--- config.mk ---
export PLATFORM = asap7
export DESIGN_NAME = spi_master
export DESIGN_NICKNAME = d
export VERILOG_FILES = /design/src/rtl/spi_pkg.sv /design/src/rtl/spi_clk_gen.sv /design/src/rtl/spi_master.sv
export SDC_FILE = /design/constraint.sdc
export NUM_CORES = 1
export LEC_CHECK = 0
export BUFFER_PORTS_ARGS = -buffer_cell BUFx4_ASAP7_75t_R
export CAP_MARGIN = 20
export CORE_AREA = 0.5 0.5 9.9 10.1
export CORNER = TC
export DETAILED_ROUTE_END_ITERATION = 10
export DIE_AREA = 0 0 10.4 10.6
export HOLD_SLACK_MARGIN = 8.0
export PLACE_DENSITY = 0.73
export SYNTH_ARGS = -nofsm -noshare
export SYNTH_HDL_FRONTEND = slang
export SYNTH_HIERARCHICAL = 1
export SYNTH_MINIMUM_KEEP_SIZE = 0
export SYNTH_SLANG_ARGS = --single-unit
--- constraint.sdc ---
# times in ps, capacitances in fF
create_clock -name clk -period 965 [get_ports clk]
set_input_delay 48.25 -clock clk [delete_from_list [all_inputs] [get_ports clk]]
set_output_delay 48.25 -clock clk [all_outputs]
set_load 2 [all_outputs]
--- src/rtl/spi_pkg.sv ---
// Shared types and frame geometry for the register-access SPI master.
// The 17-bit frame carries rw, addr and wdata; an 18th sclk edge lets the slave commit.
package spi_pkg;

    localparam int unsigned FRAME_BITS    = 17;
    localparam int unsigned SCLK_EDGES    = 18;
    localparam int unsigned RD_FIRST_EDGE = 10;
    localparam int unsigned RD_LAST_EDGE  = 17;
    localparam int unsigned EDGE_W        = $clog2(SCLK_EDGES + 1);

    typedef enum logic [2:0] {
        StIdle,
        StSetup,
        StShift,
        StHold,
        StDone
    } spi_state_e;

    // Read frames send zeros in the data slot so the slave sees a clean turnaround.
    function automatic logic [FRAME_BITS-1:0] build_frame(input logic       rw,
                                                           input logic [7:0] addr,
                                                           input logic [7:0] wdata);
        return {rw, addr, (rw ? wdata : 8'h00)};
    endfunction

endpackage

--- src/rtl/spi_clk_gen.sv ---
// Serial clock generator: divides clk by CLK_DIV per half-period while enabled.
// Emits a tick every CLK_DIV cycles and rise/fall strobes for the edge sclk is about to take.
module spi_clk_gen #(
    parameter int unsigned CLK_DIV = 4
) (
    input  logic clk,
    input  logic rst_n,
    input  logic en,
    input  logic toggle,
    output logic sclk,
    output logic tick,
    output logic rise,
    output logic fall
);

    localparam int unsigned CNT_W = (CLK_DIV > 1) ? $clog2(CLK_DIV) : 1;
    localparam logic [CNT_W-1:0] CNT_MAX = CNT_W'(CLK_DIV - 1);

    logic [CNT_W-1:0] cnt_q;
    logic             sclk_q;

    assign tick = en && (cnt_q == CNT_MAX);
    assign rise = tick && toggle && !sclk_q;
    assign fall = tick && toggle && sclk_q;
    assign sclk = sclk_q;

    always_ff @(posedge clk or negedge rst_n) begin
        if (!rst_n) begin
            cnt_q  <= '0;
            sclk_q <= 1'b0;
        end else if (!en) begin
            cnt_q  <= '0;
            sclk_q <= 1'b0;
        end else begin
            if (tick) begin
                cnt_q <= '0;
            end else begin
                cnt_q <= cnt_q + 1'b1;
            end
            if (tick && toggle) begin
                sclk_q <= ~sclk_q;
            end
        end
    end

endmodule

--- src/rtl/spi_master.sv ---
// SPI master issuing 17-bit register read/write frames (rw, addr, wdata) with 18 sclk edges.
// Mode-0 style: mosi updates on sclk fall, read data captured on the falls after edges 10..17.
module spi_master
    import spi_pkg::*;
#(
    parameter int unsigned CLK_DIV = 4
) (
    input  logic       clk,
    input  logic       rst_n,
    input  logic       start,
    input  logic       rw,
    input  logic [7:0] addr,
    input  logic [7:0] wdata,
    output logic       busy,
    output logic       done,
    output logic [7:0] rdata,
    output logic       sclk,
    output logic       mosi,
    input  logic       miso,
    output logic       ss
);

    spi_state_e            state_q;
    logic [FRAME_BITS-1:0] frame_q;
    logic [7:0]            rd_sr_q;
    logic [EDGE_W-1:0]     edge_cnt_q;
    logic                  rw_q;
    logic                  busy_q;
    logic                  done_q;
    logic                  ss_q;
    logic                  mosi_q;
    logic [7:0]            rdata_q;

    logic gen_en;
    logic gen_toggle;
    logic tick;
    logic rise;
    logic fall;
    logic shift_end;
    logic in_rd_window;

    spi_clk_gen #(
        .CLK_DIV(CLK_DIV)
    ) u_clk_gen (
        .clk   (clk),
        .rst_n (rst_n),
        .en    (gen_en),
        .toggle(gen_toggle),
        .sclk  (sclk),
        .tick  (tick),
        .rise  (rise),
        .fall  (fall)
    );

    // After the last fall, one more low half-period elapses before ss is released.
    assign shift_end    = !sclk && (edge_cnt_q == EDGE_W'(SCLK_EDGES));
    assign in_rd_window = (edge_cnt_q >= EDGE_W'(RD_FIRST_EDGE)) &&
                          (edge_cnt_q <= EDGE_W'(RD_LAST_EDGE));

    always_comb begin
        gen_en     = 1'b0;
        gen_toggle = 1'b0;
        unique case (state_q)
            StSetup: begin
                gen_en     = 1'b1;
                gen_toggle = 1'b1;
            end
            StShift: begin
                gen_en     = 1'b1;
                gen_toggle = !shift_end;
            end
            StHold: begin
                gen_en     = 1'b1;
            end
            default: begin
                gen_en     = 1'b0;
                gen_toggle = 1'b0;
            end
        endcase
    end

    always_ff @(posedge clk or negedge rst_n) begin
        if (!rst_n) begin
            state_q    <= StIdle;
            frame_q    <= '0;
            rd_sr_q    <= '0;
            edge_cnt_q <= '0;
            rw_q       <= 1'b0;
            busy_q     <= 1'b0;
            done_q     <= 1'b0;
            ss_q       <= 1'b1;
            mosi_q     <= 1'b0;
            rdata_q    <= 8'h00;
        end else begin
            done_q <= 1'b0;
            unique case (state_q)
                // DONE shares the accept path so a held start relaunches without a gap.
                StIdle, StDone: begin
                    busy_q <= 1'b0;
                    ss_q   <= 1'b1;
                    mosi_q <= 1'b0;
                    if (start) begin
                        frame_q    <= build_frame(rw, addr, wdata);
                        rw_q       <= rw;
                        mosi_q     <= rw;
                        ss_q       <= 1'b0;
                        busy_q     <= 1'b1;
                        edge_cnt_q <= '0;
                        rd_sr_q    <= '0;
                        state_q    <= StSetup;
                    end else begin
                        state_q <= StIdle;
                    end
                end
                StSetup: begin
                    if (rise) begin
                        edge_cnt_q <= edge_cnt_q + 1'b1;
                        state_q    <= StShift;
                    end
                end
                StShift: begin
                    if (rise) begin
                        edge_cnt_q <= edge_cnt_q + 1'b1;
                    end
                    if (fall) begin
                        frame_q <= frame_q << 1;
                        mosi_q  <= frame_q[FRAME_BITS-2];
                        if (in_rd_window) begin
                            rd_sr_q <= {rd_sr_q[6:0], miso};
                        end
                    end
                    if (tick && shift_end) begin
                        ss_q    <= 1'b1;
                        mosi_q  <= 1'b0;
                        state_q <= StHold;
                    end
                end
                StHold: begin
                    if (tick) begin
                        done_q  <= 1'b1;
                        busy_q  <= 1'b0;
                        state_q <= StDone;
                        if (!rw_q) begin
                            rdata_q <= rd_sr_q;
                        end
                    end
                end
                default: begin
                    state_q <= StIdle;
                end
            endcase
        end
    end

    assign busy  = busy_q;
    assign done  = done_q;
    assign rdata = rdata_q;
    assign mosi  = mosi_q;
    assign ss    = ss_q;

    a_mosi_stable: assert property (@(posedge clk) disable iff (!rst_n) sclk |-> $stable(mosi));
    a_done_pulse:  assert property (@(posedge clk) disable iff (!rst_n) done |=> !done);
    a_done_idle:   assert property (@(posedge clk) disable iff (!rst_n) done |-> !busy);

endmodule

==> results of run 1 <==
==> worst reg2reg max path: stages, from the launching register on <==
cell and delay (ps):
DFFASRHQNx1 154, NAND2x1 75, AND2x2 42, AND5x1 54
NAND2x1 16, OA31x2 60, AOI21x1 53, AO32x1 32
==> per-layer routing <==
| metal | up-vias | GRT usage | wire length, um |
|---|---|---|---|
| M1 | 990 | - | - |
| M5 | 0 | 0.0154 | 11 |
| M4 | 26 | 0.0196 | 60 |
| M6 | 0 | 0 | 0 |
| M3 | 164 | 0.142 | 300 |
| M7 | - | 0 | 0 |
| M2 | 1425 | 0.169 | 229 |
==> timing repair <==
item                                   in CTS  in global routing
setup endpoints to repair                   0                  0
endpoints found under the hold margin      16                  0
hold buffers                                1                  0
==> power by group through the flow <==
stage | clock [uW] | combinational (uW) | sequential (uW)
after global routing | 28.1 | 109 | 107
after CTS | 26.7 | 105 | 105
after detailed placement | 0 | 104 | 107
final | 26.0 | 105 | 105
after global placement | 0 | 103 | 106
after floorplan | 0 | 97.8 | 98.2
==> metrics by stage <==
stage / hold WS [ps] / utilization
2_1_floorplan: 21.6 / -
3_3_place_gp: 57.2 / 0.500
3_5_place_dp: 57.6 / 0.500
4_1_cts: 11.9 / 0.508
5_1_grt: 10.1 / 0.508
6_report: 14.4 / 0.508
==> placed cells by master (no fill, tap or decap), drive strengths merged, types with 2 or more instances in the layout <==
| cell type | synthesis | routed |
|---|---|---|
| AND5 | 3 | 3 |
| OR3 | 18 | 18 |
| NOR2 | 5 | 5 |
| AND4 | 3 | 3 |
| AOI21 | 17 | 17 |
| AND2 | 12 | 12 |
| XOR2 | 2 | 2 |
| OA211 | 17 | 17 |
| TIEHI | 2 | 48 |
| AOI211 | 2 | 2 |
| BUF | 13 | 39 |
| INV | 43 | 46 |
| AO32 | 10 | 10 |
| OA21 | 12 | 12 |
| OR4 | 2 | 2 |
| AO221 | 2 | 2 |
| NAND2 | 21 | 21 |
| AND3 | 8 | 8 |
| AO21 | 12 | 12 |
| OR2 | 3 | 3 |
| DFFASRHQN | 48 | 48 |
==> state kept, by name, summed over array words and instances (netlist names) <==
signal,flops
busy,1
done,1
edge_cnt_q,5
frame_q,16
mosi,1
rd_sr_q,8
rdata,8
rw_q,1
ss,1
state_q,3
u_clk_gen/cnt_q,2
u_clk_gen/sclk,1
==> worst paths after layout <==
path / end / startpoint
setup / recovery: rd_sr_q[5]$_DFFE_PN0P_ / state_q[1]$_DFFE_PN0P_
hold / removal: rd_sr_q[0]$_DFFE_PN0P_ / miso
setup reg to reg: rd_sr_q[5]$_DFFE_PN0P_ / state_q[1]$_DFFE_PN0P_
hold reg to reg: frame_q[3]$_DFFE_PN0P_ / frame_q[3]$_DFFE_PN0P_
max in group asynchronous: ss$_DFFE_PN1P_ / rst_n
min in group asynchronous: frame_q[2]$_DFFE_PN0P_ / rst_n
==> area by class of cell <==
class | count | area, sq um | area share
tap | 70 | 2.04 | 0.0455
inverter | 43 | 1.92 | 0.0429
tie | 48 | 2.10 | 0.0468
sequential | 48 | 18.2 | 0.406
clock inverter | 3 | 0.219 | 0.00488
clock buffer | 5 | 0.365 | 0.00813
multi-input combinational | 154 | 16.5 | 0.369
timing repair buffer | 34 | 3.44 | 0.0768
==> kinds of logic (layout without fill, tap and decap cells) <==
kind of cell / count (synthesis) / count (layout)
AOI/OAI and AO/OA: 76 / 76
and+or+nand+nor: 76 / 76
buffers and inverters: 56 / 85
DFF: 48 / 48
other: 2 / 48
xor gates and xnor gates: 2 / 2
==> flow_summary_export.csv, run 1 <==
group,metric,value,unit
worst_setup_path,rr_worst_depth,7,
hold_path,min_path_type,"in2reg",
synthesis,syn_inst,260,
route,num_vias,2605,
synthesis,postSynthAreaPerCell,0.147,sq um
status,outcome,"finished clean",
global_route,overflow,0,
sta,grt_setup_unrepaired,"no",
synthesis,yosysMostFrequentCell,"DFFASRHQNx1",
job,drv_cap,0,
sta,final-max-slew-violation-count,0,
floorplan,initial_core_util,0.432,
placed_design,dp_hpwl,437,um
worst_setup_path,endpoint_kind,"flop",
synthesis,seq_area_frac_synth,0.477,
worst_setup_path,start_kind,"flop",
power,p_sw_frac,0.402,
route,vias_per_cell,6.43,
clocking,cts_setup_buffers,0,
placed_design,placed_cell_area,44.2,sq um
synthesis,yosys_warnings,33,
sta,tightest_slew,227,ps
worst_setup_path,cp.depth,7,
synthesis,synth_adder_area_share,0,
power,p_switching,94.6,uW
floorplan,die_area,110,sq um
power,sequentialPowerShare,0.445,
cells_and_area,drive_gt1_frac,0.293,
floorplan,core,88.3,sq um
synthesis,synthDistinctLibCells,38,
worst_setup_path,crit_path_max_incr_delay,154,ps
synthesis,synth-simple-area-share,0.194,
synthesis,synth_top_area_share,0.477,
sta,clock-skew-final,6.91,ps
placed_design,globalplace.congestion,0.543,
worst_setup_path,cp_max_fo,27,
global_route,grt_pass1_wl,1030,um
cells_and_area,synthToLayoutAreaGrowth,17.5,%
worst_setup_path,path_common_cell,"NAND2x1",
worst_setup_path,worstPathRequired,1004,ps
power,clkPwrFrac,0.111,
worst_setup_path,critical_path_arrival,544,ps
hold_path,holdPathStages,2,
sta,hold_viol,0,
floorplan,die_w,10.4,um
global_route,grt_max_degree,49,
route,drt_iter0_drc,132,
worst_setup_path,r2r_slack,460,ps
clocking,clk_pin_slew,46,ps
clocking,root_buffer,"BUFx2",
synthesis,synth_area_leaders,"DFFASRHQNx1, AOI21x1, OA211x2, INVx1, NAND2x1",
power,p_per_area,5250,mW/mm^2
synthesis,yosys_most_used_dff,"DFFASRHQNx1",
worst_setup_path,crit_slowest_cell,"DFFASRHQNx1",
clocking,cts_resized,0,
route,wire_per_inst,1.49,um
clocking,clk_path_buf_depth,2,
route,ant_nets,0,
sta,layout_setup_ws,460,ps
worst_setup_path,worstSetupPathType,"reg2reg",
synthesis,syn_area,38.2,sq um
synthesis,yosys.area.top_type,"DFFASRHQNx1",
power,p_int,140,uW
synthesis,synth_xor_area_frac,0.00841,
sta,setup_viol,0,
synthesis,synthArstFlopShare,1.00,
route,drt-total-wl,602,um
power,finalPower,235,uW
cells_and_area,num-fill-cells,478,
floorplan,ios,34,
synthesis,synth-seq-cells,48,
floorplan,rows,35,
power,p_comb_frac,0.444,
synthesis,synth_compound_area_frac,0.231,
clocking,cts_buffers,5,
worst_setup_path,cp_cell_sequence,"NAND2x1 > AND2x2 > AND5x1 > NAND2x1 > OA31x2 > AOI21x1 > AO32x1",
floorplan,die_y,10.6,um
sta,fin_setup_tns,0,ps
placed_design,post-place-ws,470,ps
clocking,cts.sinks,48,
worst_setup_path,cpLargestDelayFamily,"simple AND/OR/NAND/NOR gates",
placed_design,post-place-cells,396,
cells_and_area,final_cell_area,44.8,sq um
placed_design,portBuffers,33,
synthesis,yosys-top-cells-count,"DFFASRHQNx1, INVx1, NAND2x1",
clocking,insertion_delay,58,ps
cells_and_area,final_cells,405,
route,dr.pass1.iters,3,
power,leakage,0.0298,uW
clocking,h-tree-depth,2,
global_route,grt_pass1_vias,2405,
worst_setup_path,path_buf_inv,0,
route,post-route-drc-count,0,
cells_and_area,diodes,0,
cells_and_area,final_nets,355,
clocking,cts_tree,"done",
power,max-vdd-ir-drop,1.30,mV
sta,relSlewSlack,0.289,
sta,fmax,1.98,GHz
synthesis,synth_comb_area_leader,"compound AO/OA/AOI/OAI gates",
sta,period_needed,505,ps
global_route,grt_usage,0.0707,
sta,period_share,0.523,
Note: power is estimated with default switching activity, not from simulation.
==> run 2, diff against run 1 <==
--- a/config.mk
+++ b/config.mk
@@ -5,12 +5,13 @@
 export SDC_FILE = /design/constraint.sdc
 export NUM_CORES = 1
 export LEC_CHECK = 0
+export ABC_AREA = 1
 export BUFFER_PORTS_ARGS = -buffer_cell BUFx4_ASAP7_75t_R
 export CAP_MARGIN = 20
-export CORE_AREA = 0.5 0.5 9.9 10.1
+export CORE_AREA = 0.5 0.5 10.1 10.3
 export CORNER = TC
 export DETAILED_ROUTE_END_ITERATION = 10
-export DIE_AREA = 0 0 10.4 10.6
+export DIE_AREA = 0 0 10.6 10.8
 export HOLD_SLACK_MARGIN = 8.0
 export PLACE_DENSITY = 0.73
 export SYNTH_ARGS = -nofsm -noshare
==> constraint.sdc (replaced) <==
# times in ps, capacitances in fF
create_clock -name clk -period 505 [get_ports clk]
set_input_delay 25.25 -clock clk [delete_from_list [all_inputs] [get_ports clk]]
set_output_delay 25.25 -clock clk [all_outputs]
set_load 2 [all_outputs]
==> flow_summary_export.csv, run 2 <==
group,metric,value,unit
status,outcome,"finished clean",
route,drt-total-wl,647,um
worst_setup_path,r2r-end,"frame_q[5]$_DFFE_PN0P_",
floorplan,initial_core_util,0.431,
sta,fin_setup_tns,0,ps
synthesis,yosys_most_used_dff,"DFFASRHQNx1",
worst_setup_path,cp.depth,9,
placed_design,dp_hpwl,455,um
route,wire_per_inst,1.39,um
worst_setup_path,r2r_slack,78,ps
synthesis,synth_area_leaders,"DFFASRHQNx1, NOR2x1, AO21x1, OAI21x1, NAND2x1",
worst_setup_path,worstSetupPathType,"reg2reg",
synthesis,postSynthAreaPerCell,0.138,sq um
route,wl_m2,246,um
route,wl_m3,337,um
worst_setup_path,critical_path_arrival,467,ps
global_route,grt_pass1_wl,1120,um
clocking,cts_resized,0,
hold_path,min_to,"mosi$_DFFE_PN0P_",
route,num_vias,2751,
power,leakage,0.0414,uW
floorplan,core,92.9,sq um
synthesis,syn_inst,289,
clocking,clk_path_buf_depth,2,
floorplan,die_w,10.6,um
sta,tightest_slew,204,ps
sta,clock-skew-final,5.57,ps
worst_setup_path,start_kind,"flop",
cells_and_area,final_nets,414,
synthesis,yosys_warnings,33,
sta,hold_viol,0,
worst_setup_path,rr_worst_depth,9,
sta,final-max-slew-violation-count,0,
synthesis,syn_area,40.0,sq um
synthesis,synth-seq-cells,48,
clocking,cts.sinks,48,
route,ant_nets,0,
clocking,clk_pin_slew,45,ps
placed_design,portBuffers,33,
cells_and_area,top_register,"frame_q",
clocking,cts_buffers,5,
clocking,insertion_delay,58,ps
worst_setup_path,path_common_cell,"AO21x1",
placed_design,globalplace.congestion,0.507,
route,post-route-drc-count,0,
hold_path,holdPathStages,5,
route,dr.pass1.iters,2,
synthesis,synthArstFlopShare,1.00,
global_route,grt_max_degree,48,
route,vias_per_cell,5.90,
floorplan,rows,36,
cells_and_area,final_cell_mix,"NOR2x1, DFFASRHQNx1, TIEHIx1, AO21x1, INVx1",
cells_and_area,synthToLayoutAreaGrowth,23.2,%
worst_setup_path,endpoint_kind,"flop",
worst_setup_path,crit_slowest_cell,"DFFASRHQNx1",
worst_setup_path,cpLargestDelayFamily,"simple AND/OR/NAND/NOR gates",
job,drv_cap,0,
sta,relSlewSlack,0.361,
worst_setup_path,cp_max_fo,31,
floorplan,die_area,114,sq um
global_route,overflow,0,
global_route,grt_usage,0.0755,
worst_setup_path,worstPathRequired,545,ps
sta,setup_viol,0,
placed_design,post-place-ws,89.7,ps
sta,grt_setup_unrepaired,"no",
cells_and_area,largest_register_ffs,16,
route,drt_iter0_drc,55,
clocking,h-tree-depth,2,
sta,period_share,0.845,
hold_path,min_path_type,"in2reg",
synthesis,synth_top_area_share,0.455,
clocking,root_buffer,"BUFx2",
synthesis,yosys-top-cells-count,"NOR2x1, DFFASRHQNx1, AO21x1",
route,wl_m4,52,um
floorplan,die_y,10.8,um
synthesis,yosys.area.top_type,"DFFASRHQNx1",
power,finalPower,140,uW
floorplan,ios,34,
synthesis,synthDistinctLibCells,29,
global_route,grt_pass1_vias,2554,
clocking,cts_tree,"done",
cells_and_area,drive_gt1_frac,0.254,
sta,whs,9.23,ps
synthesis,seq_area_frac_synth,0.455,
sta,fmax,2.34,GHz
power,p_per_area,2850,mW/mm^2
synthesis,yosysMostFrequentCell,"NOR2x1",
cells_and_area,diodes,0,
worst_setup_path,path_buf_inv,2,
worst_setup_path,rr_startpoint,"state_q[0]$_DFFE_PN0P_",
worst_setup_path,cp_cell_sequence,"INVx1 > AND3x1 > AO21x1 > NAND3x2 > NOR2x2 > AND4x2 > NOR2x1 > INVx2 > AO21x1",
worst_setup_path,crit_path_max_incr_delay,91,ps
hold_path,min-delay-start,"start",
cells_and_area,layout_commonest_cell,"NOR2x1",
sta,layout_setup_ws,78.4,ps
sta,period_needed,427,ps
power,max-vdd-ir-drop,1.25,mV
[run 2: cell count changes after synthesis, moves of 4 or more]
cell     previous run  this run
AO32x1              9         0
NOR2x1              4        51
AOI21x1            17         6
OA211x2            17         0
BUFx2               7         3
AND2x2             11         5
AO21x1             11        45
OAI21x1             0        27
OA21x2             12         4
NOR2x2              1         8
OR3x1              18         2
[run 2: how the worst max path moves through the flow]
stage / startpoint / endpoint / slack (ps)
final: state_q[0]$_DFFE_PN0P_ / frame_q[5]$_DFFE_PN0P_ / 78
after global routing: state_q[0]$_DFFE_PN0P_ / frame_q[5]$_DFFE_PN0P_ / 68
after CTS: state_q[0]$_DFFE_PN0P_ / frame_q[0]$_DFFE_PN0P_ / 84
after detailed placement: state_q[0]$_DFFE_PN0P_ / frame_q[0]$_DFFE_PN0P_ / 90
after global placement: state_q[0]$_DFFE_PN0P_ / rd_sr_q[5]$_DFFE_PN0P_ / 96
after floorplan: state_q[1]$_DFFE_PN0P_ / rd_sr_q[0]$_DFFE_PN0P_ / 87
[run 2: stage by stage]
step                      cells  instance area (sq um)  utilization
after global routing        466                   49.3        0.531
after floorplan             335                   42.0            -
after CTS                   466                   49.3        0.531
final                       466                   49.3        0.531
after global placement      433                   46.8        0.503
after detailed placement    433                   46.8        0.503
[run 2: kinds of logic (layout without fill, tap and decap cells)]
kind of cell / Yosys count / in the layout / synth area share
AOI/OAI and AO/OA: 82 / 82 / 0.205
xor gates and xnor gates: 1 / 1 / 0.00401
buffers and inverters: 52 / 111 / 0.0729
DFF: 48 / 48 / 0.455
other: 2 / 48 / 0.00219
and+or+nand+nor: 104 / 104 / 0.262
[run 2: repair_timing]
item,CTS,global route
hold buffers,25,0
setup buffers,0,0
endpoints found under the hold margin,66,0
[run 2: report_power, final]
part           leakage (uW)  total [uW]  switching (uW)  internal, uW
registers           0.00776        70.8               0          70.8
logic                0.0328        12.5            6.45          6.06
clock network      0.000784        57.0            38.2          18.8
total                0.0414         140            44.7          95.6
[run 2: worst reg2reg max path, stage by stage, from the launching register on]
cell	delay (ps)
DFFASRHQNx1	91
INVx1	35
AND3x1	46
AO21x1	35
NAND3x2	18
NOR2x2	17
AND4x2	44
NOR2x1	18
INVx2	61
AO21x1	45
[run 2: metal layers]
| layer | up-vias | GRT usage | share of wire |
|---|---|---|---|
| M1 | 1067 | - | - |
| M2 | 1519 | 0.176 | 0.38 |
| M3 | 142 | 0.161 | 0.52 |
| M4 | 23 | 0.0157 | 0.080 |
| M5 | 0 | 0.0154 | 0.017 |
| M6 | 0 | 0 | 0 |
| M7 | - | 0 | 0 |
[run 2: cell type report]
class,instances,area (sq um)
clock buffers,6,0.539
flip-flops and latches,48,18.2
fillers,527,43.6
multi-input cells,187,18.8
inverters,43,2.00
clock inverters,2,0.175
well taps,72,2.10
tie cells,48,2.10
repair buffers,60,5.37
==> run 3, diff against run 2 <==
--- a/config.mk
+++ b/config.mk
@@ -13,7 +13,7 @@
 export DETAILED_ROUTE_END_ITERATION = 10
 export DIE_AREA = 0 0 10.6 10.8
 export HOLD_SLACK_MARGIN = 8.0
-export PLACE_DENSITY = 0.73
+export PLACE_DENSITY = 0.76
 export SYNTH_ARGS = -nofsm -noshare
 export SYNTH_HDL_FRONTEND = slang
 export SYNTH_HIERARCHICAL = 1
==> constraint.sdc (replaced) <==
# times in ps, capacitances in fF
create_clock -name clk -period 360 [get_ports clk]
set_input_delay 18 -clock clk [delete_from_list [all_inputs] [get_ports clk]]
set_output_delay 18 -clock clk [all_outputs]
set_load 2 [all_outputs]
==> flow_summary_export.csv, run 3 (synthesis gave the netlist of run 2 again) <==
group,metric,value,unit
status,outcome,"finished clean",
cells_and_area,drive_gt1_frac,0.294,
route,drt-total-wl,691,um
job,drv_cap,0,
sta,tightest_slew,219,ps
power,p_per_area,3860,mW/mm^2
floorplan,die_area,114,sq um
sta,hold_viol,0,
cells_and_area,largest_register_ffs,16,
worst_setup_path,critical_path_arrival,407,ps
sta,period_share,0.978,
power,p_comb_frac,0.087,
route,vias_per_cell,5.77,
placed_design,placed_cell_area,47.9,sq um
global_route,grt_pass1_wl,1190,um
power,p_int,137,uW
worst_setup_path,crit_start,"state_q[0]$_DFFE_PN0P_",
sta,final-max-slew-violation-count,0,
route,drt_iter0_drc,60,
placed_design,globalplace.congestion,0.532,
power,p_sw_frac,0.302,
sta,clock-skew-final,6.35,ps
clocking,clk_path_buf_depth,2,
clocking,insertion_delay,57,ps
power,max-vdd-ir-drop,1.50,mV
cells_and_area,final_cell_mix,"NOR2x1, DFFASRHQNx1, TIEHIx1, AO21x1, INVx1",
floorplan,ios,34,
floorplan,initial_core_util,0.431,
power,finalPower,197,uW
clocking,clk_pin_slew,44,ps
hold_path,min-delay-start,"wdata[0]",
route,wl_m3,361,um
power,clkPwrFrac,0.407,
floorplan,die_y,10.8,um
sta,period_needed,352,ps
placed_design,dp_hpwl,502,um
worst_setup_path,cp_max_fo,31,
power,leakage,0.0454,uW
global_route,grt_max_degree,49,
cells_and_area,top_register,"frame_q",
cells_and_area,diodes,0,
worst_setup_path,endpoint_kind,"flop",
worst_setup_path,start_kind,"flop",
sta,relSlewSlack,0.314,
sta,setup_viol,0,
clocking,cts_tree,"done",
cells_and_area,final_cell_area,50.9,sq um
power,sequentialPowerShare,0.505,
placed_design,portBuffers,33,
hold_path,min_path_type,"in2reg",
clocking,cts.sinks,48,
power,p_switching,59.4,uW
global_route,grt_usage,0.0809,
clocking,cts_buffers,5,
global_route,grt_pass1_vias,2641,
floorplan,rows,36,
route,wl_m4,45,um
sta,fmax,2.84,GHz
floorplan,die_w,10.6,um
global_route,overflow,0,
clocking,h-tree-depth,2,
cells_and_area,final_nets,428,
worst_setup_path,worstPathRequired,415,ps
worst_setup_path,rr_startpoint,"state_q[0]$_DFFE_PN0P_",
route,wire_per_inst,1.44,um
cells_and_area,synthToLayoutAreaGrowth,27.3,%
route,ant_nets,0,
worst_setup_path,worstSetupPathType,"reg2reg",
floorplan,core,92.9,sq um
route,num_vias,2769,
route,post-route-drc-count,0,
cells_and_area,layout_commonest_cell,"NOR2x1",
worst_setup_path,r2r_slack,8,ps
route,wl_m2,269,um
route,dr.pass1.iters,3,
clocking,root_buffer,"BUFx2",
## run 3: repair_timing
action,in CTS,in global routing
hold endpoints to repair,67,0
setup buffers,3,2
resized for setup,0,3
setup endpoints to repair,6,18
pin swaps,0,1
hold buffers,23,0
## run 3: final timing paths
| check | to | depth (start not counted) |
|---|---|---|
| setup / recovery | frame_q[14]$_DFFE_PN0P_ | 11 |
| hold / removal | frame_q[0]$_DFFE_PN0P_ | 4 |
| setup reg to reg | frame_q[14]$_DFFE_PN0P_ | 11 |
| hold reg to reg | rdata[2]$_DFFE_PN0P_ | 2 |
| max in group asynchronous | ss$_DFFE_PN1P_ | 3 |
| min in group asynchronous | edge_cnt_q[2]$_DFFE_PN0P_ | 3 |
## run 3: power groups by stage
stage / clock network, uW / registers, uW / logic [uW]
final: 80.2 / 99.4 / 17.2
after global routing: 85.2 / 99.3 / 18.4
after detailed placement: 0 / 103 / 13.0
after CTS: 81.7 / 99.4 / 17.1
after global placement: 0 / 103 / 13.0
after floorplan: 0 / 103 / 3.69
## run 3: metal layers
layer  global-route usage  part of all wire
M7                      0                 0
M6                      0                 0
M4                 0.0168             0.065
M5                 0.0181             0.020
M2                  0.188              0.39
M3                  0.172              0.52
## run 3: stage by stage
step                TNS, ps  cells  hold WS, ps  worst slack [ps]   util
floorplan              -134    335        -8.67             -16.8      -
global placement          0    444         44.6              14.5  0.516
detailed placement        0    444         46.0              6.17  0.516
CTS                       0    478         10.9              3.62  0.545
global route          -2.17    480         10.2             -1.30  0.548
finish                    0    480         12.7              8.07  0.548
## run 3: worst max-delay path, cell delays in order, from the launching register on
cell         delay (ps)
DFFASRHQNx1          85
INVx2                23
AND3x1               32
AO21x2               26
NAND3x2              16
NOR2x2               17
AND4x2               45
NOR2x2               17
INVx2                11
BUFx10               30
NOR2x1               16
AO21x1               24
## run 3: layout make-up
type                       count  area, sq um
tie                           48         2.10
clock buffer                   7        0.642
clock inverter                 1       0.0729
timing repair buffer          74         6.74
tap                           72         2.10
fill                         511         42.0
inverter                      43         2.03
sequential                    48         18.2
multi-input combinational    187         19.1
